Note: the PDK is modified. The flow below ran on ASAP7 with modified .lib files, in which the cells' delays, pin capacitances and power were randomly rescaled. The results are therefore not those of the original ASAP7. The other PDK files (.lef, .gds, wire RC) are unchanged.

File: src/rtl/r4_stage_ctrl.sv
// Radix-4 stage controller: sequences the reads, butterfly timing and in-place write-back of one FFT stage pass.
// Define R4_CTRL_TWIDDLE_EN to add the tw_idx twiddle base output.
module r4_stage_ctrl #(
  parameter int N_LOG4     = 2,
  parameter int BF_LATENCY = 4
) (
  input  logic                                  clk,
  input  logic                                  reset,
  input  logic                                  start,
  input  logic [((N_LOG4 > 1) ? N_LOG4 : 1)-1:0] stage,
  output logic                                  busy,
  output logic                                  done,
  output logic                                  rd_en,
  output logic [8*N_LOG4-1:0]                   rd_addr,
  output logic                                  bf_valid,
  output logic                                  wr_en,
  output logic [8*N_LOG4-1:0]                   wr_addr
`ifdef R4_CTRL_TWIDDLE_EN
  ,
  output logic [2*N_LOG4-1:0]                   tw_idx
`endif
);

  localparam int AW = 2 * N_LOG4;
  localparam int SW = (N_LOG4 > 1) ? N_LOG4 : 1;
  localparam int NB = 1 << (AW - 2);
  localparam int D  = 1 + BF_LATENCY;

  typedef enum logic [1:0] {S_IDLE, S_ISSUE, S_DRAIN, S_DONE} state_t;

  state_t          state, state_nxt;
  logic [SW-1:0]   s_eff;
  logic [AW-1:0]   stride_in, stride, off, gbase, bcnt, nxt_off, nxt_gbase;
  logic            accept, last_b, off_wrap, drain_clear;
  logic [D-1:0]    vld_pipe;
  logic [4*AW-1:0] addr_pipe [D];

  // Leg addresses base + k*stride built from adds only.
  function automatic logic [4*AW-1:0] legs(input logic [AW-1:0] base, input logic [AW-1:0] st);
    logic [AW-1:0] st2;
    st2 = st << 1;
    return {base + st2 + st, base + st2, base + st, base};
  endfunction

  always_comb begin
    s_eff     = (int'(stage) >= N_LOG4) ? SW'(N_LOG4 - 1) : stage;
    stride_in = AW'(1) << (2 * (N_LOG4 - 1 - int'(s_eff)));
  end

  always_comb begin
    accept    = (state == S_IDLE) && start;
    last_b    = (bcnt == AW'(NB - 1));
    off_wrap  = (off == stride - 1'b1);
    nxt_off   = off_wrap ? '0 : off + 1'b1;
    nxt_gbase = off_wrap ? gbase + (stride << 2) : gbase;
    // Drain is complete once only the final delay stage may still hold a write.
    drain_clear = 1'b1;
    for (int i = 0; i < D - 1; i++) begin
      if (vld_pipe[i]) drain_clear = 1'b0;
    end
  end

  always_comb begin
    state_nxt = state;
    busy      = 1'b1;
    done      = 1'b0;
    rd_en     = 1'b0;
    case (state)
      S_IDLE: begin
        busy = 1'b0;
        if (start) state_nxt = S_ISSUE;
      end
      S_ISSUE: begin
        rd_en = 1'b1;
        if (last_b) state_nxt = S_DRAIN;
      end
      S_DRAIN: begin
        if (drain_clear) state_nxt = S_DONE;
      end
      S_DONE: begin
        done      = 1'b1;
        state_nxt = S_IDLE;
      end
      default: state_nxt = S_IDLE;
    endcase
  end

  always_ff @(posedge clk) begin
    if (reset) state <= S_IDLE;
    else       state <= state_nxt;
  end

  // rd_addr is preloaded with butterfly 0 on accept, then advanced one butterfly per issue cycle.
  always_ff @(posedge clk) begin
    if (reset) begin
      stride  <= '0;
      off     <= '0;
      gbase   <= '0;
      bcnt    <= '0;
      rd_addr <= '0;
    end else if (accept) begin
      stride  <= stride_in;
      off     <= '0;
      gbase   <= '0;
      bcnt    <= '0;
      rd_addr <= legs('0, stride_in);
    end else if (state == S_ISSUE && !last_b) begin
      off     <= nxt_off;
      gbase   <= nxt_gbase;
      bcnt    <= bcnt + 1'b1;
      rd_addr <= legs(nxt_gbase + nxt_off, stride);
    end
  end

  always_ff @(posedge clk) begin
    if (reset) begin
      bf_valid <= 1'b0;
      vld_pipe <= '0;
      for (int i = 0; i < D; i++) addr_pipe[i] <= '0;
    end else begin
      bf_valid    <= rd_en;
      vld_pipe[0] <= rd_en;
      if (rd_en) addr_pipe[0] <= rd_addr;
      for (int i = 1; i < D; i++) begin
        vld_pipe[i] <= vld_pipe[i-1];
        if (vld_pipe[i-1]) addr_pipe[i] <= addr_pipe[i-1];
      end
    end
  end

  assign wr_en   = vld_pipe[D-1];
  assign wr_addr = addr_pipe[D-1];

`ifdef R4_CTRL_TWIDDLE_EN
  logic [SW-1:0] s_q;
  logic [AW-1:0] tw_rd;

  // tw_rd tracks rd_addr; tw_idx lags it one cycle to line up with bf_valid.
  always_ff @(posedge clk) begin
    if (reset) begin
      s_q    <= '0;
      tw_rd  <= '0;
      tw_idx <= '0;
    end else begin
      if (accept) begin
        s_q   <= s_eff;
        tw_rd <= '0;
      end else if (state == S_ISSUE && !last_b) begin
        tw_rd <= nxt_off << (2 * s_q);
      end
      if (rd_en) tw_idx <= tw_rd;
    end
  end
`endif

endmodule
File: config.mk
export PLATFORM = asap7
export DESIGN_NAME = r4_stage_ctrl
export DESIGN_NICKNAME = d
export VERILOG_FILES = /design/src/rtl/r4_stage_ctrl.sv
export SDC_FILE = /design/constraint.sdc
export NUM_CORES = 1
export LEC_CHECK = 0
export ABC_CLOCK_PERIOD_IN_PS = 348
export BC_NLDM_LIB_FILES = /design/modified/asap7sc7p5t_AO_RVT_FF_nldm_211120.lib /design/modified/asap7sc7p5t_INVBUF_RVT_FF_nldm_220122.lib /design/modified/asap7sc7p5t_OA_RVT_FF_nldm_211120.lib /design/modified/asap7sc7p5t_SIMPLE_RVT_FF_nldm_211120.lib /design/modified/asap7sc7p5t_SEQ_RVT_FF_nldm_220123.lib
export BUFFER_PORTS_ARGS = -buffer_cell BUFx2_ASAP7_75t_R
export CAP_MARGIN = 20
export CELL_PAD_IN_SITES_DETAIL_PLACEMENT = 0
export CELL_PAD_IN_SITES_GLOBAL_PLACEMENT = 2
export CORE_MARGIN = 1
export CORE_UTILIZATION = 39
export CORNER = BC
export CTS_CLUSTER_DIAMETER = 15
export DETAILED_ROUTE_END_ITERATION = 10
export PLACE_DENSITY = 0.89
export SETUP_SLACK_MARGIN = 20.0
export SLEW_MARGIN = 20
export SYNTH_ARGS = -nofsm -noshare
export SYNTH_HDL_FRONTEND = slang
export SYNTH_SLANG_ARGS = --single-unit
File: constraint.sdc
# times in ps, capacitances in fF
create_clock -name clk -period 348 [get_ports clk]
set_clock_uncertainty 10 [all_clocks]
set_input_delay 0 -clock clk [delete_from_list [all_inputs] [get_ports clk]]
set_output_delay 0 -clock clk [all_outputs]
set_load 0.5 [all_outputs]
File: asap7_excerpts/config.mk
# From asap7/config.mk (excerpt)
# The design's config.mk overrides what is set with ?=.
export DONT_USE_CELLS          = *x1p*_ASAP7* *xp*_ASAP7*
export DONT_USE_CELLS          += SDF* ICG*
export PLACE_DENSITY ?= 0.60
export MIN_ROUTING_LAYER       ?= M2
export MIN_CLK_ROUTING_LAYER   ?= M4
export MAX_ROUTING_LAYER       ?= M7
File: asap7_excerpts/tech.lef
# From asap7/lef/asap7_tech_1x_201209.lef (excerpt)
LAYER M2
  TYPE ROUTING ;
  DIRECTION HORIZONTAL ;
  WIDTH 0.018 ;
  PITCH 0.045 0.036 ;
END M2
LAYER M3
  TYPE ROUTING ;
  DIRECTION VERTICAL ;
  PITCH 0.036 ;
  WIDTH 0.018 ;
END M3
LAYER M4
  TYPE ROUTING ;
  DIRECTION HORIZONTAL ;
  PITCH 0.048 ;
  WIDTH 0.024 ;
END M4
LAYER M5
  TYPE ROUTING ;
  DIRECTION VERTICAL ;
  PITCH 0.048 ;
  WIDTH 0.024 ;
END M5
LAYER M6
  TYPE ROUTING ;
  DIRECTION HORIZONTAL ;
  PITCH 0.064 ;
  WIDTH 0.032 ;
END M6
LAYER M7
  TYPE ROUTING ;
  DIRECTION VERTICAL ;
  PITCH 0.064 ;
  WIDTH 0.032 ;
  TYPE ROUTING ;
  DIRECTION VERTICAL ;
END M7
# From asap7/lef/asap7sc7p5t_28_R_1x_220121a.lef (excerpt)
SITE asap7sc7p5t
  CLASS CORE ;
  SIZE 0.054 BY 0.270 ;
END asap7sc7p5t
File: asap7_excerpts/setRC.tcl
# From asap7/setRC.tcl (excerpt)
# Resistance in kohm and capacitance in fF, per um of wire. Final timing uses extracted values instead.
set_layer_rc -layer M2 -resistance 4.62311E-02 -capacitance 1.84542E-01
set_layer_rc -layer M3 -resistance 3.63251E-02 -capacitance 1.53955E-01
set_layer_rc -layer M4 -resistance 2.03083E-02 -capacitance 1.89434E-01
set_layer_rc -layer M5 -resistance 1.93005E-02 -capacitance 1.71593E-01
set_layer_rc -layer M6 -resistance 1.18619E-02 -capacitance 1.76146E-01
set_layer_rc -layer M7 -resistance 1.25311E-02 -capacitance 1.47030E-01
set_wire_rc -signal -resistance 3.23151E-02 -capacitance 1.73323E-01
set_wire_rc -clock -resistance 5.13971E-02 -capacitance 1.44549E-01
File: asap7_excerpts/modified/cells.lib
/* modified .lib: these are not the original PDK's values */
/* An excerpt, not the whole library; the values are the modified ones that the flow read. It holds,
   for a selection of cell families, the type with the most instances after synthesis of the first
   run. It also covers part of the worst setup path after layout of the first run. Some of that
   path's arcs have their delay table, with only the index points near the path's slews and loads.
   Of an arc's conditions, only those that set its delay on the path are kept. The other tables are
   samples, cut to their first index points. All files have the units and conditions of the first.
   Everything else is left out. */
/* /design/modified/asap7sc7p5t_AO_RVT_FF_nldm_211120.lib (modified) */
library (asap7sc7p5t_AO_RVT_FF_nldm_211120) {
  delay_model : table_lookup;
  capacitive_load_unit (1,ff);
  leakage_power_unit : "1pW";
  time_unit : "1ps";
  voltage_unit : "1V";
  input_threshold_pct_fall : 50;
  input_threshold_pct_rise : 50;
  nom_voltage : 0.77;
  output_threshold_pct_fall : 50;
  output_threshold_pct_rise : 50;
  slew_lower_threshold_pct_fall : 10;
  slew_lower_threshold_pct_rise : 10;
  slew_upper_threshold_pct_fall : 90;
  slew_upper_threshold_pct_rise : 90;
  lu_table_template (delay_template_7x7_x1) {
    variable_1 : input_net_transition;
    variable_2 : total_output_net_capacitance;
  }
  cell (AO21x1_ASAP7_75t_R) {
    area : 0.08748;
    leakage_power () {
      value : 80.3748;
    }
    pin (Y) {
      direction : output;
      function : "(A1 * A2) + (B)";
      max_capacitance : 46.08;
      timing () {
        related_pin : "B";
        timing_sense : positive_unate;
        timing_type : combinational;
        when : "(!A1 * A2)";
        cell_rise (delay_template_7x7_x1) {
          index_1 ("20, 40");
          index_2 ("0.72, 1.44");
          values ( \
            "15.3486, 17.7139", \
            "18.4744, 20.8499" \
          );
        }
      }
    }
    pin (A1) {
      direction : input;
      capacitance : 0.465006;
    }
    pin (A2) {
      direction : input;
      capacitance : 0.47563;
    }
    pin (B) {
      direction : input;
      capacitance : 0.475847;
    }
  }
}
/* /design/modified/asap7sc7p5t_INVBUF_RVT_FF_nldm_220122.lib (modified) */
library (asap7sc7p5t_INVBUF_RVT_FF_nldm_211120) {
  lu_table_template (delay_template_7x7_x1) {
    variable_1 : input_net_transition;
    variable_2 : total_output_net_capacitance;
  }
  power_lut_template (power_template_7x7_x1) {
    variable_1 : input_transition_time;
    variable_2 : total_output_net_capacitance;
  }
  cell (BUFx2_ASAP7_75t_R) {
    area : 0.0729;
    leakage_power () {
      value : 89.588;
    }
    pin (Y) {
      direction : output;
      function : "A";
      max_capacitance : 92.16;
      internal_power () {
        related_pin : "A";
        rise_power (power_template_7x7_x1) {
          index_1 ("5, 10, 20");
          index_2 ("1.44, 2.88, 5.76");
          values ( \
            "0.232066, 0.242657, 0.253897", \
            "0.22512, 0.234341, 0.245042", \
            "0.219222, 0.225665, 0.231397" \
          );
        }
      }
    }
    pin (A) {
      direction : input;
      capacitance : 0.536649;
    }
  }
  cell (BUFx3_ASAP7_75t_R) {
    area : 0.08748;
    pin (Y) {
      direction : output;
      function : "A";
      max_capacitance : 92.16;
      timing () {
        related_pin : "A";
        timing_sense : positive_unate;
        timing_type : combinational;
        cell_rise (delay_template_7x7_x1) {
          index_1 ("10, 20");
          index_2 ("5.76, 11.52, 23.04");
          values ( \
            "16.4279, 21.3635, 30.9276", \
            "18.9668, 23.8624, 33.4297" \
          );
        }
      }
    }
    pin (A) {
      direction : input;
      capacitance : 0.644967;
    }
  }
  cell (INVx1_ASAP7_75t_R) {
    area : 0.04374;
    leakage_power () {
      value : 28.3761;
    }
    pin (Y) {
      direction : output;
      function : "!A";
      max_capacitance : 46.08;
      timing () {
        related_pin : "A";
        timing_sense : negative_unate;
        timing_type : combinational;
        cell_rise (delay_template_7x7_x1) {
          index_1 ("5, 10");
          index_2 ("0.72, 1.44, 2.88");
          values ( \
            "5.92027, 8.17137, 12.5794", \
            "7.60503, 10.0883, 14.4764" \
          );
        }
      }
    }
    pin (A) {
      direction : input;
      capacitance : 0.717902;
    }
  }
}
/* /design/modified/asap7sc7p5t_OA_RVT_FF_nldm_211120.lib (modified) */
library (asap7sc7p5t_OA_RVT_FF_nldm_211120) {
  lu_table_template (delay_template_7x7_x1) {
    variable_1 : input_net_transition;
    variable_2 : total_output_net_capacitance;
  }
  power_lut_template (power_template_7x7_x1) {
    variable_1 : input_transition_time;
    variable_2 : total_output_net_capacitance;
  }
  cell (OA211x2_ASAP7_75t_R) {
    area : 0.11664;
    leakage_power () {
      value : 102.179;
    }
    pin (Y) {
      direction : output;
      function : "(A1 * B * C) + (A2 * B * C)";
      max_capacitance : 92.16;
      timing () {
        related_pin : "A1";
        timing_sense : positive_unate;
        timing_type : combinational;
        cell_rise (delay_template_7x7_x1) {
          index_1 ("5, 10, 20");
          index_2 ("1.44, 2.88, 5.76");
          values ( \
            "17.4231, 20.0191, 24.3068", \
            "18.7008, 21.2108, 25.5191", \
            "21.1609, 23.7317, 28.0238" \
          );
        }
      }
      internal_power () {
        related_pin : "C";
        when : "(!A1 * A2 * B)";
        rise_power (power_template_7x7_x1) {
          index_1 ("5, 10");
          index_2 ("1.44, 2.88");
          values ( \
            "0.365225, 0.374773", \
            "0.361838, 0.371063" \
          );
        }
      }
    }
    pin (A1) {
      direction : input;
      capacitance : 0.454579;
    }
    pin (A2) {
      direction : input;
      capacitance : 0.479152;
    }
    pin (B) {
      direction : input;
      capacitance : 0.367094;
    }
    pin (C) {
      direction : input;
      capacitance : 0.375699;
    }
  }
}
/* /design/modified/asap7sc7p5t_SIMPLE_RVT_FF_nldm_211120.lib (modified) */
library (asap7sc7p5t_SIMPLE_RVT_FF_nldm_250407) {
  lu_table_template (delay_template_7x7) {
    variable_1 : input_net_transition;
    variable_2 : total_output_net_capacitance;
  }
  cell (AND3x1_ASAP7_75t_R) {
    area : 0.08748;
    cell_leakage_power : 72.865;
    leakage_power () {
      value : 72.865;
    }
    pin (Y) {
      direction : output;
      function : "(A * B * C)";
      max_capacitance : 46.08;
    }
    pin (A) {
      direction : input;
      capacitance : 0.561857;
    }
    pin (B) {
      direction : input;
      capacitance : 0.526704;
    }
    pin (C) {
      direction : input;
      capacitance : 0.555059;
    }
  }
  cell (AND5x2_ASAP7_75t_R) {
    area : 0.2916;
    pin (Y) {
      direction : output;
      function : "(A * B * C * D * E)";
      max_capacitance : 368.64;
      timing () {
        related_pin : "E";
        timing_sense : positive_unate;
        timing_type : combinational;
        cell_rise (delay_template_7x7) {
          index_1 ("20, 40, 80");
          index_2 ("5.76, 11.52");
          values ( \
            "39.0886, 48.4512", \
            "40.9038, 50.2839", \
            "43.0531, 52.5564" \
          );
        }
      }
    }
    pin (A) {
      direction : input;
      capacitance : 0.934502;
    }
    pin (B) {
      direction : input;
      capacitance : 0.893196;
    }
    pin (C) {
      direction : input;
      capacitance : 0.920535;
    }
    pin (D) {
      direction : input;
      capacitance : 0.891897;
    }
    pin (E) {
      direction : input;
      capacitance : 0.881818;
    }
  }
  cell (FAx1_ASAP7_75t_R) {
    area : 0.20412;
    cell_leakage_power : 94.5295;
    leakage_power () {
      value : 94.5295;
    }
    pin (CON) {
      direction : output;
      function : "(!A * !B) + (!A * !CI) + (!B * !CI)";
      max_capacitance : 46.08;
      timing () {
        related_pin : "CI";
        timing_sense : negative_unate;
        timing_type : combinational;
        when : "(!A * B)";
        cell_rise (delay_template_7x7) {
          index_1 ("10, 20, 40");
          index_2 ("0.72, 1.44, 2.88");
          values ( \
            "9.23812, 11.6607, 16.3885", \
            "11.1488, 13.5605, 18.2932", \
            "14.2833, 17.2159, 22.2302" \
          );
        }
      }
    }
    pin (SN) {
      direction : output;
      function : "(A * B * !CI) + (A * !B * CI) + (!A * B * CI) + (!A * !B * !CI)";
      max_capacitance : 46.08;
    }
    pin (A) {
      direction : input;
      capacitance : 1.75722;
    }
    pin (B) {
      direction : input;
      capacitance : 1.9281;
    }
    pin (CI) {
      direction : input;
      capacitance : 1.42011;
    }
  }
  cell (NAND2x1_ASAP7_75t_R) {
    area : 0.08748;
    cell_leakage_power : 86.1669;
    leakage_power () {
      value : 86.1669;
    }
    pin (Y) {
      direction : output;
      function : "(!A) + (!B)";
      max_capacitance : 46.08;
      timing () {
        related_pin : "A";
        timing_sense : negative_unate;
        timing_type : combinational;
        cell_rise (delay_template_7x7) {
          index_1 ("5, 10, 20");
          index_2 ("0.72, 1.44, 2.88");
          values ( \
            "4.80806, 6.04946, 8.46257", \
            "5.82427, 7.07308, 9.50262", \
            "7.62247, 9.10836, 11.6337" \
          );
        }
      }
    }
    pin (A) {
      direction : input;
      capacitance : 0.820025;
    }
    pin (B) {
      direction : input;
      capacitance : 0.821218;
    }
  }
  cell (NOR2x1_ASAP7_75t_R) {
    area : 0.08748;
    cell_leakage_power : 48.1665;
    leakage_power () {
      value : 48.1665;
    }
    pin (Y) {
      direction : output;
      function : "(!A * !B)";
      max_capacitance : 46.08;
      timing () {
        related_pin : "A";
        timing_sense : negative_unate;
        timing_type : combinational;
        cell_rise (delay_template_7x7) {
          index_1 ("5, 10");
          index_2 ("0.72, 1.44, 2.88");
          values ( \
            "5.62883, 7.19599, 10.2612", \
            "6.63989, 8.25707, 11.3376" \
          );
        }
      }
    }
    pin (A) {
      direction : input;
      capacitance : 0.904235;
    }
    pin (B) {
      direction : input;
      capacitance : 0.916478;
    }
  }
  cell (OR3x1_ASAP7_75t_R) {
    area : 0.08748;
    cell_leakage_power : 88.8242;
    leakage_power () {
      value : 88.8242;
    }
    pin (Y) {
      direction : output;
      function : "(A) + (B) + (C)";
      max_capacitance : 46.08;
      timing () {
        related_pin : "A";
        timing_sense : positive_unate;
        timing_type : combinational;
        cell_rise (delay_template_7x7) {
          index_1 ("5, 10, 20");
          index_2 ("0.72, 1.44");
          values ( \
            "10.2851, 12.4281", \
            "11.734, 13.8797", \
            "13.713, 15.8896" \
          );
        }
      }
    }
    pin (A) {
      direction : input;
      capacitance : 0.542567;
    }
    pin (B) {
      direction : input;
      capacitance : 0.508945;
    }
    pin (C) {
      direction : input;
      capacitance : 0.536402;
    }
  }
  cell (XNOR2x2_ASAP7_75t_R) {
    area : 0.16038;
    cell_leakage_power : 111.143;
    leakage_power () {
      value : 111.143;
    }
    pin (Y) {
      direction : output;
      function : "(A * B) + (!A * !B)";
      max_capacitance : 92.16;
      timing () {
        related_pin : "B";
        timing_sense : non_unate;
        timing_type : combinational;
        cell_rise (delay_template_7x7) {
          index_1 ("10, 20");
          index_2 ("1.44, 2.88, 5.76");
          values ( \
            "25.4452, 28.0965, 32.8548", \
            "28.5273, 31.177, 35.9389" \
          );
        }
      }
    }
    pin (A) {
      direction : input;
      capacitance : 0.865792;
    }
    pin (B) {
      direction : input;
      capacitance : 0.811472;
    }
  }
}
/* /design/modified/asap7sc7p5t_SEQ_RVT_FF_nldm_220123.lib (modified) */
library (asap7sc7p5t_SEQ_RVT_FF_nldm_220123) {
  lu_table_template (delay_template_7x7) {
    variable_1 : input_net_transition;
    variable_2 : total_output_net_capacitance;
  }
  power_lut_template (passive_power_template_7x1) {
    variable_1 : input_transition_time;
  }
  cell (DFFHQNx1_ASAP7_75t_R) {
    area : 0.2916;
    leakage_power () {
      value : 135.628;
    }
    pin (QN) {
      direction : output;
      function : "IQN";
      max_capacitance : 46.08;
      timing () {
        related_pin : "CLK";
        timing_sense : non_unate;
        timing_type : rising_edge;
        cell_rise (delay_template_7x7) {
          index_1 ("10, 20");
          index_2 ("0.72, 1.44");
          values ( \
            "31.0885, 33.985", \
            "33.3447, 36.278" \
          );
        }
      }
    }
    pin (CLK) {
      direction : input;
      capacitance : 0.412388;
      internal_power () {
        when : "(!D * !QN)";
        fall_power (passive_power_template_7x1) {
          index_1 ("5, 10");
          values ( \
            "0.868626, 0.861615" \
          );
        }
      }
    }
    pin (D) {
      direction : input;
      capacitance : 0.490866;
    }
    ff (IQN,IQNN) {
      clocked_on : "CLK";
      next_state : "!D";
    }
  }
}
Results with the modified .lib:
After elaboration in Yosys (flattened, before gate mapping)
Memory sizes are Yosys's and may differ from the RTL's.
Index checks and enable logic that the tools add are counted.
- flip-flop bits (word level): 40
- memory bits (writable): 80
- input bits: 5
- output and inout bits: 37
- word-level logic and storage cells: 80
- memories kept: 1
- add/sub/neg operators: 10
- magnitude comparators: 1
- eq/ne operators: 8
- shift operators: 1
- multiplexer cells: 38
- bitwise gates (word level): 5
- reduce and logical (&&, ||, !) cells: 7
- memories (memory ; words ; bits a word ; rd ports ; clocked after memory_dff ; write ports ; RTL line ; source):
    addr_pipe ; 5 ; 16 ; 5 ; 0 ; 5 ; 36 ; logic [4*AW-1:0] addr_pipe [D];
- operators with widths (kind ; number):
    16-bit 2-to-1 mux ; 7
    1-bit by 32-bit left shift with 4-bit output (first input constant) ; 1
    4-bit adder ; 6
    1-bit 2-to-1 mux ; 24
    4-bit by 1-bit adder with 4-bit output (second input constant) ; 2
    2-bit 2-to-1 mux ; 4
    4-bit 2-to-1 mux ; 2
    2-bit one-hot mux with 4 select lines ; 1
    2-bit inequality test (second input constant) ; 3
    1-bit OR ; 5
    2-bit equality test (second input constant) ; 2
    4-bit by 2-bit equality test with 1-bit output (second input constant) ; 1
    4-bit equality test ; 1
    4-bit by 1-bit subtractor with 4-bit output (second input constant) ; 1
    3-bit AND reduction ; 1
    1-bit by 2-bit subtractor with 3-bit output (first input constant) ; 1
    2-bit by 1-bit equality test with 1-bit output (second input constant) ; 1
    2-bit >= comparator (second input constant) ; 1
    1-bit logical AND ; 2
    2-bit logical NOT ; 1
    2-bit nonzero test ; 1
    2-bit OR reduction ; 1
    1-bit logical NOT ; 1

Longest topological paths before layout
Gate-level depths: netlist of the first run.
- depth in word-level cells: 8
- mapped depth: 11
- gate-level depth less buffers: 10

Worst setup path before layout of the first run
Ideal clock, no wire load.
- path type: reg2reg
- from: register stride[2]
- to: register rd_addr[15]
- library setup time: 13.3 ps
- data arrival time: 249.8 ps
- data required time: 324.7 ps
- path slack: 74.9 ps
- stages on the path, launching flop included: 10
- buffers on the path: 1
- period minus slack after synthesis: 273.1 ps
- path through: DFFHQNx1 BUFx6f XNOR2x1 AND5x2 AO21x1 XNOR2x2 XNOR2x2 FAx1 XNOR2x1 AO22x2
- word-level cells in the longest chain between the ends: 8
- elaborated cells on any way between the ends: 9
- classes of those cells: 4 x add/sub; 1 x eq/ne; 4 x mux
- RTL lines (element ; RTL line ; source):
    from (decl) ; 33 ; logic [AW-1:0] stride_in, stride, off, gbase, bcnt, nxt_off, nxt_gbase;
    from (signal assigned) ; 102 ; stride <= stride_in;
    4-bit by 1-bit subtractor with 4-bit output ; 53 ; off_wrap = (off == stride - 1'b1);
    4-bit equality test ; 53 ;
    4-bit 2-to-1 mux (on tied branches) ; 55, 54 ;
    4-bit adder ; 111 ; rd_addr <= legs(nxt_gbase + nxt_off, stride);
    4-bit adder ; 42 ; return {base + st2 + st, base + st2, base + st, base};
    4-bit adder (*) ; 42 ;
    16-bit 2-to-1 mux (*) ; 107 ; end else if (state == S_ISSUE && !last_b) begin
    16-bit 2-to-1 mux (*) ; 101 ; end else if (accept) begin
    to (signal assigned) ; 106 ; rd_addr <= legs('0, stride_in);
    to (signal assigned) ; 111 ;
    to (decl) ; 14 ; output logic [8*N_LOG4-1:0] rd_addr,
Mark *: on every way between the ends. The rest lies on a longest branch, timed or not. The select of a mux whose other input is x is not followed.
A chain may end at the register's enable or synchronous reset.

Final worst setup path of the first run
Ends and elaborated chain as after synthesis.

Cells and area after synthesis of the first run, for the excerpt's cell types
- cells by type (cell ; number ; area of all instances (um^2)):
    BUFx2 ; 128 ; 9.331
    DFFHQNx1 ; 101 ; 29.452
    INVx1 ; 100 ; 4.374
    OA211x2 ; 82 ; 9.564
    NAND2x1 ; 69 ; 6.036
    OR3x1 ; 23 ; 2.012
    NOR2x1 ; 19 ; 1.662
    XNOR2x2 ; 11 ; 1.764
    AO21x1 ; 11 ; 0.962
    AND3x1 ; 8 ; 0.700
    FAx1 ; 2 ; 0.408
    AND5x2 ; 1 ; 0.292
    other types (21) ; 49 ; 5.759
    total ; 604 ; 72.317

Cell delays on the worst setup path of the routed design of the first run
Extracted parasitics: loads include the wires, and delays are computed at the effective capacitance, not at the whole load.
- path type: reg2reg
- launch clock arrival: 44.5 ps
- arcs (cell ; pins ; edge in and out ; input wire delay (ps) ; input slew (ps) ; fanout ; output load (fF) ; arc delay (ps) ; output arrival (ps)):
    DFFHQNx1 ; CLK to QN ; rise to rise ; 0.0 ; 19.2 ; 1 ; 0.68 ; 33.0 ; 77.5
    BUFx3 ; A to Y ; rise to rise ; 0.0 ; 10.6 ; 12 ; 12.19 ; 20.4 ; 98.0
    XNOR2x1 ; B to Y ; rise to rise ; 1.3 ; 27.9 ; 2 ; 1.72 ; 23.3 ; 122.5
    AND5x2 ; E to Y ; rise to rise ; 0.1 ; 24.6 ; 8 ; 6.30 ; 40.0 ; 162.7
    AO21x1 ; B to Y ; rise to rise ; 0.9 ; 28.8 ; 2 ; 1.28 ; 18.5 ; 182.1
    XNOR2x2 ; B to Y ; rise to rise ; 0.1 ; 12.3 ; 3 ; 3.79 ; 30.2 ; 212.3
    XNOR2x2 ; A to Y ; rise to fall ; 0.3 ; 19.2 ; 2 ; 2.15 ; 34.2 ; 246.8
    FAx1 ; CI to CON ; fall to rise ; 0.2 ; 12.4 ; 1 ; 1.45 ; 12.1 ; 259.2
    XNOR2x1 ; A to Y ; rise to rise ; 0.1 ; 20.6 ; 1 ; 0.50 ; 21.0 ; 280.3
    AO22x2 ; A1 to Y ; rise to rise ; 0.0 ; 14.9 ; 1 ; 0.60 ; 18.8 ; 299.1
- data arrival time: 299.2 ps
- data required time: 375.1 ps
- path slack: 75.9 ps

Results with the modified .lib:
==> impl_metrics.tcl, run 1 <==
set metrics [dict create \
    clock_path_buffers 2 \
    hp-class "in -> reg" \
    avgSynthCellArea_um2 0.1197 \
    crit_path_end_kind "flip-flop" \
    max_freq_ghz 3.675 \
    maxCapViolCount 0 \
    yosysSeqAreaShare_pct 40.73 \
    synth_flop_cell "DFFHQNx1" \
    h-tree-depth 3 \
    grt_start_max_net_pins 40 \
    synth_warnings 1 \
    io_buffer_count 41 \
    netlist_area_um2 72.32 \
    cts.sinks 101 \
    grt_pass1_wl_um 1672 \
    die-area_um2 243.9 \
    syn_to_final_growth_pct 0.3626 \
    track_usage_pct 5.208 \
    holdBufCountCts 12 \
    crit_path_start_kind "flip-flop" \
    ios 42 \
    fin_nets 549 \
    die_x_um 15.62 \
    crit_arrival_ps 299 \
    first_pass_iters 3 \
    post-route-drc-count 0 \
    ir_drop_v 0.003900 \
    fin_crit_sh_pct 78.19 \
    vias 4040 \
    status "complete, no violations" \
    drive_above_1_share_pct 35.28 \
    clk_latency_ps 45 \
    grt_pass1_vias 3609 \
    crit_path_max_fanout 12 \
    slew_headroom_pct 58.20 \
    tns_ps 0 \
    initial_core_util_pct 39.52 \
    wl_per_cell_um 1.558 \
    synth_fp_nets 611 \
    total_power_mw 1.044 \
    rsz0062_at_grt "no" \
    drt_wl_total_um 1008 \
    hold_violations 0 \
    grt.overflow.total 0 \
    finalWeightedCongestion 0.5204 \
    drt_iter0_drc 177 \
    fillCellCount 916 \
    drv_slew 0 \
    synth_cell_types 33 \
    post-cts-setup-buffer-count 0 \
    synthCells 604 \
    p_leak_nw 43.96 \
    coreArea_um2 183.0 \
    final_cells 647 \
    rows 50 \
    die_h_um 15.62 \
    cts_tree "built" \
    criticalPathCategory "reg -> reg" \
    crit_required_ps 375 \
    via_per_inst 6.244 \
    utilization_pct 39.67 \
    async_flop_share_pct 0 \
    worst_pin_slew_ps 133.8 \
    timing.hold.ws_ps 1.686 \
    root_buffer "BUFx4" \
    numCtsBuffers 9 \
    placed_cells 619 \
    cts_resized 0 \
    power.density_nw_per_um2 14380 \
    drtAntennaViolNets 0 \
    dp_hpwl_um 709.8 \
    period_minus_slack_ps 272.1 \
    setup_violations 0 \
    n_antenna_cell 0 \
    yosys_register_bits 101 \
    path_clk_slew_ps 19 \
]
[cell usage in the layout (no fill, tap or decap), types with 2 or more instances in the layout]
| master | instances |
|---|---|
| DFFHQNx1 | 101 |
| INVx1 | 100 |
| OA211x2 | 82 |
| NAND2x1 | 69 |
| BUFx2 | 53 |
| OR3x1 | 23 |
| NOR2x1 | 19 |
| XNOR2x2 | 11 |
| AO21x1 | 11 |
| BUFx4 | 9 |
| AND3x1 | 8 |
| OA21x2 | 7 |
| AND2x2 | 7 |
| BUFx3 | 5 |
| XNOR2x1 | 4 |
| OR2x2 | 3 |
| OR4x1 | 3 |
| OAI21x1 | 3 |
| BUFx24 | 3 |
| INVx3 | 2 |
| AND5x1 | 2 |
| AND4x1 | 2 |
| OA22x2 | 2 |
| AOI21x1 | 2 |
| FAx1 | 2 |
| INVx5 | 2 |
[metal layers]
layer	wire length, um	track usage (%)	share of wire [%]
M7	0	0	0
M6	0	0	0
M5	19	1.239	1.9
M4	84	2.190	8.3
M3	489	9.952	49
M2	414	12.07	41
[worst paths after layout]
kind                          start                       end  slack, ps  depth (start not counted)
min                        stage[0]    stride[2]$_SDFFE_PP0P_          2                          6
max          stride[2]$_SDFFE_PP0P_  rd_addr[15]$_SDFFE_PP0P_         76                          9
min reg2reg    bcnt[2]$_SDFFE_PP0P_      bcnt[2]$_SDFFE_PP0P_         30                          2
max reg2reg  stride[2]$_SDFFE_PP0P_  rd_addr[15]$_SDFFE_PP0P_         76                          9
[power breakdown]
| group | total [mW] | internal [mW] | switching, mW | leakage (nW) |
|---|---|---|---|---|
| combinational | 0.144 | 0.0916 | 0.0523 | 26.7 |
| sequential | 0.571 | 0.555 | 0.0163 | 14.9 |
| clock | 0.329 | 0.189 | 0.139 | 2.37 |
| total | 1.04 | 0.836 | 0.208 | 44.0 |
[cells in the mapped netlist (2+ instances only)]
cell type    n  area [um^2]
INVx3        2       0.1458
AND4x1       2       0.2041
OA22x2       2       0.2916
OA211x2     82        9.564
AND2x2       7       0.6124
OR4x1        3       0.3062
AO21x1      11       0.9623
NAND2x1     69        6.036
AND3x1       8       0.6998
XNOR2x1      4       0.6998
BUFx2      128        9.331
AND5x1       2       0.2333
DFFHQNx1   101        29.45
XNOR2x2     11        1.764
OA21x2       7       0.7144
NOR2x1      19        1.662
AOI21x1      2       0.2333
OAI21x1      3       0.3499
INVx1      100        4.374
OR3x1       23        2.012
FAx1         2       0.4082
BUFx6f       3       0.4374
OR2x2        3       0.2624
[worst max-delay path, cell delays in order (launching register included)]
cell,delay [ps]
DFFHQNx1,33
BUFx3,20
XNOR2x1,23
AND5x2,40
AO21x1,19
XNOR2x2,30
XNOR2x2,34
FAx1,12
XNOR2x1,21
AO22x2,19
[layout make-up]
class                      instances  area (um^2)  share of cell area, %
sequential                       101        29.45                  40.58
multi-input combinational        270        28.58                  39.37
inverter                         102        4.520                  6.227
tap                              100        2.916                  4.018
clock inverter                     4       0.5832                 0.8035
clock buffer                      12        2.231                  3.074
timing repair buffer              58        4.301                  5.926
[per-stage QoR]
step | area, um^2 | setup WS [ps]
floorplan | 72.32 | 74.91
global placement | 68.89 | 77.32
detailed placement | 68.89 | 74.79
CTS | 72.58 | 76.87
global route | 72.58 | 67.19
finish | 72.58 | 75.91
[state kept, by name (all words and copies together), names as in the netlist]
signal and cells:
gbase 2, vld_pipe 5, stride 2, state 2
bcnt 4, off 2, addr_pipe 70, rd_addr 14
[logic make-up (layout without fill, tap and decap cells)]
| group | after synthesis | count (layout) | synth area share [%] |
|---|---|---|---|
| buffers and inverters | 233 | 176 | 19.76 |
| flip-flops | 101 | 101 | 40.73 |
| AO/OA/AOI/OAI | 111 | 111 | 17.54 |
| AND/OR/NAND/NOR | 141 | 141 | 17.78 |
| adder cells (fa/ha/maj) | 2 | 2 | 0.5645 |
| XOR/XNOR | 16 | 16 | 3.629 |
Power figures use the tool's default switching activity.
==> inputs of run 2 (changes only) <==
--- a/config.mk
+++ b/config.mk
@@ -5,7 +5,7 @@
 export SDC_FILE = /design/constraint.sdc
 export NUM_CORES = 1
 export LEC_CHECK = 0
-export ABC_CLOCK_PERIOD_IN_PS = 348
+export ABC_CLOCK_PERIOD_IN_PS = 258
 export BC_NLDM_LIB_FILES = /design/modified/asap7sc7p5t_AO_RVT_FF_nldm_211120.lib /design/modified/asap7sc7p5t_INVBUF_RVT_FF_nldm_220122.lib /design/modified/asap7sc7p5t_OA_RVT_FF_nldm_211120.lib /design/modified/asap7sc7p5t_SIMPLE_RVT_FF_nldm_211120.lib /design/modified/asap7sc7p5t_SEQ_RVT_FF_nldm_220123.lib
 export BUFFER_PORTS_ARGS = -buffer_cell BUFx2_ASAP7_75t_R
 export CAP_MARGIN = 20
==> constraint.sdc (replaced) <==
# times in ps, capacitances in fF
create_clock -name clk -period 258 [get_ports clk]
set_clock_uncertainty 10 [all_clocks]
set_input_delay 0 -clock clk [delete_from_list [all_inputs] [get_ports clk]]
set_output_delay 0 -clock clk [all_outputs]
set_load 0.5 [all_outputs]
Results with the modified .lib:
==> impl_metrics.tcl, run 2 (same netlist as run 1, synthesis figures left out) <==
set metrics [dict create \
    rows 50 \
    post-route-drc-count 0 \
    syn_to_final_growth_pct 2.318 \
    crit_top_cell "XNOR2x1" \
    crit_path_start_kind "flip-flop" \
    grt_pass1_wl_um 1658 \
    status "complete, no violations" \
    crit_end "rd_addr[15]$_SDFFE_PP0P_" \
    reg2reg_to "rd_addr[15]$_SDFFE_PP0P_" \
    clk_latency_ps 44 \
    grt.overflow.total 0 \
    crit_path_max_fanout 6 \
    startpoint "rd_addr[0]$_SDFFE_PP0P_" \
    swShare_pct 21.23 \
    initial_core_util_pct 39.52 \
    h-tree-depth 3 \
    die_x_um 15.62 \
    maxCapViolCount 0 \
    grt_pass1_vias 3717 \
    drv_slew 0 \
    drt_wl_total_um 1002 \
    r2r_cells 9 \
    cts.sinks 101 \
    path_clk_slew_ps 19 \
    ir_drop_v 0.005173 \
    hp-class "in -> reg" \
    crit_path_end_kind "flip-flop" \
    slew_headroom_pct 78.53 \
    drive_above_1_share_pct 38.66 \
    drt_iter0_drc 151 \
    vias 4074 \
    power.density_nw_per_um2 18070 \
    internal_power_mw 1.053 \
    reg2reg_slack_ps 15 \
    fin_nets 571 \
    rsz0062_at_grt "yes" \
    root_buffer "BUFx4" \
    slowest_stage "DFFHQNx2" \
    regMostFlops "addr_pipe" \
    p_seq_share_pct 57.3 \
    grt_start_max_net_pins 42 \
    fin_crit_sh_pct 94.18 \
    final_cell_mix "INVx1 (99), DFFHQNx1 (97), OA211x2 (82)" \
    io_buffer_count 41 \
    die_h_um 15.62 \
    via_per_inst 6.090 \
    cts_tree "built" \
    worst_pin_slew_ps 68.70 \
    ios 42 \
    place_area_um2 70.39 \
    timing.hold.ws_ps 3.904 \
    n_antenna_cell 0 \
    crit_arrival_ps 271 \
    total_power_mw 1.337 \
    p_leak_nw 45.89 \
    first_pass_iters 4 \
    crit_path_max_incr_delay_ps 49 \
    dp_hpwl_um 718.9 \
    mostFrequentLayoutCell "INVx1" \
    criticalPathCategory "reg -> reg" \
    utilization_pct 40.44 \
    reg_top3 "addr_pipe: 70 flops, rd_addr: 14 flops, vld_pipe: 5 flops" \
    finalWeightedCongestion 0.5242 \
    hold_violations 0 \
    power_frac_clock_pct 27.0 \
    period_minus_slack_ps 243.0 \
    die-area_um2 243.9 \
    combPwrFrac_pct 15.7 \
    r2r_start "rd_addr[0]$_SDFFE_PP0P_" \
    setup_violations 0 \
    wl_per_cell_um 1.498 \
    track_usage_pct 5.161 \
    numCtsBuffers 9 \
    coreArea_um2 183.0 \
    clock_path_buffers 2 \
    final_area_um2 73.99 \
    drtAntennaViolNets 0 \
    path_cells "NOR2x1 -> BUFx3 -> AND5x1 -> OR5x1 -> OA211x2 -> AND3x2 -> XNOR2x1 -> XNOR2x1 -> AO22x2" \
    p_sw_mw 0.2839 \
    max_freq_ghz 4.115 \
    crit_required_ps 286 \
    largest_reg_flops 70 \
]
## run 2: power by group through the flow
stage	logic [mW]	clock network (mW)	registers, mW
finish	0.210	0.361	0.765
global route	0.221	0.381	0.767
CTS	0.209	0.367	0.766
detailed placement	0.202	0	0.793
global placement	0.201	0	0.792
floorplan	0.200	0	0.790
## run 2: stage by stage
step / worst slack, ps / TNS, ps / cells
after global placement: 8.791 / 0 / 636
after detailed placement: 5.874 / 0 / 636
after floorplan: -7.000 / -13.58 / 604
after CTS: 17.54 / 0 / 667
final: 15.01 / 0 / 669
after global routing: 9.368 / 0 / 669
## run 2: how the worst min path moves through the flow
stage | start | cells after the start | end
3_3_place_gp | stage[0] | 3 | rd_addr[9]$_SDFFE_PP0P_
5_1_grt | reset | 5 | gbase[2]$_SDFFE_PP0P_
3_5_place_dp | stage[0] | 3 | rd_addr[9]$_SDFFE_PP0P_
2_1_floorplan | stage[0] | 2 | rd_addr[13]$_SDFFE_PP0P_
4_1_cts | reset | 5 | gbase[2]$_SDFFE_PP0P_
6_report | reset | 5 | gbase[2]$_SDFFE_PP0P_
## run 2: what timing repair did
item                       in CTS  in global routing
pin swaps                       5                  4
setup buffers                   3                  2
setup endpoints to repair       4                  4
cloned                          0                  0
hold buffers                   12                  0
resized for setup               2                  2
hold endpoints to repair       17                  0
## run 2: worst max-delay path: cells and delay by family (launching register included)
family	cells	cell delay (ps)
AOI/OAI and AO/OA	2	36
xor gates and xnor gates	2	42
buffers and inverters	1	15
DFF	1	49
and+or+nand+nor	4	84
## run 2: layer usage
metal  share of wire (%)  routed length [um]  global-route usage, %  vias up
M1                     -                   -                      -     1750
M2                    40                 405                  11.30     2150
M3                    49                 490                  10.29      150
M4                   8.2                  82                  2.141       24
M5                   2.4                  24                  1.456        0
M6                     0                   0                      0        0
M7                     0                   0                      0        -
## run 2: cell type report
class                           count  area (um^2)
Sequential cell                   101        29.51
Clock buffer                       11        1.531
Timing Repair Buffer               80        6.211
Clock inverter                      5       0.7144
Fill cell                         903        109.0
Inverter                          102        4.534
Multi-Input combinational cell    270        28.58
Tap cell                          100        2.916
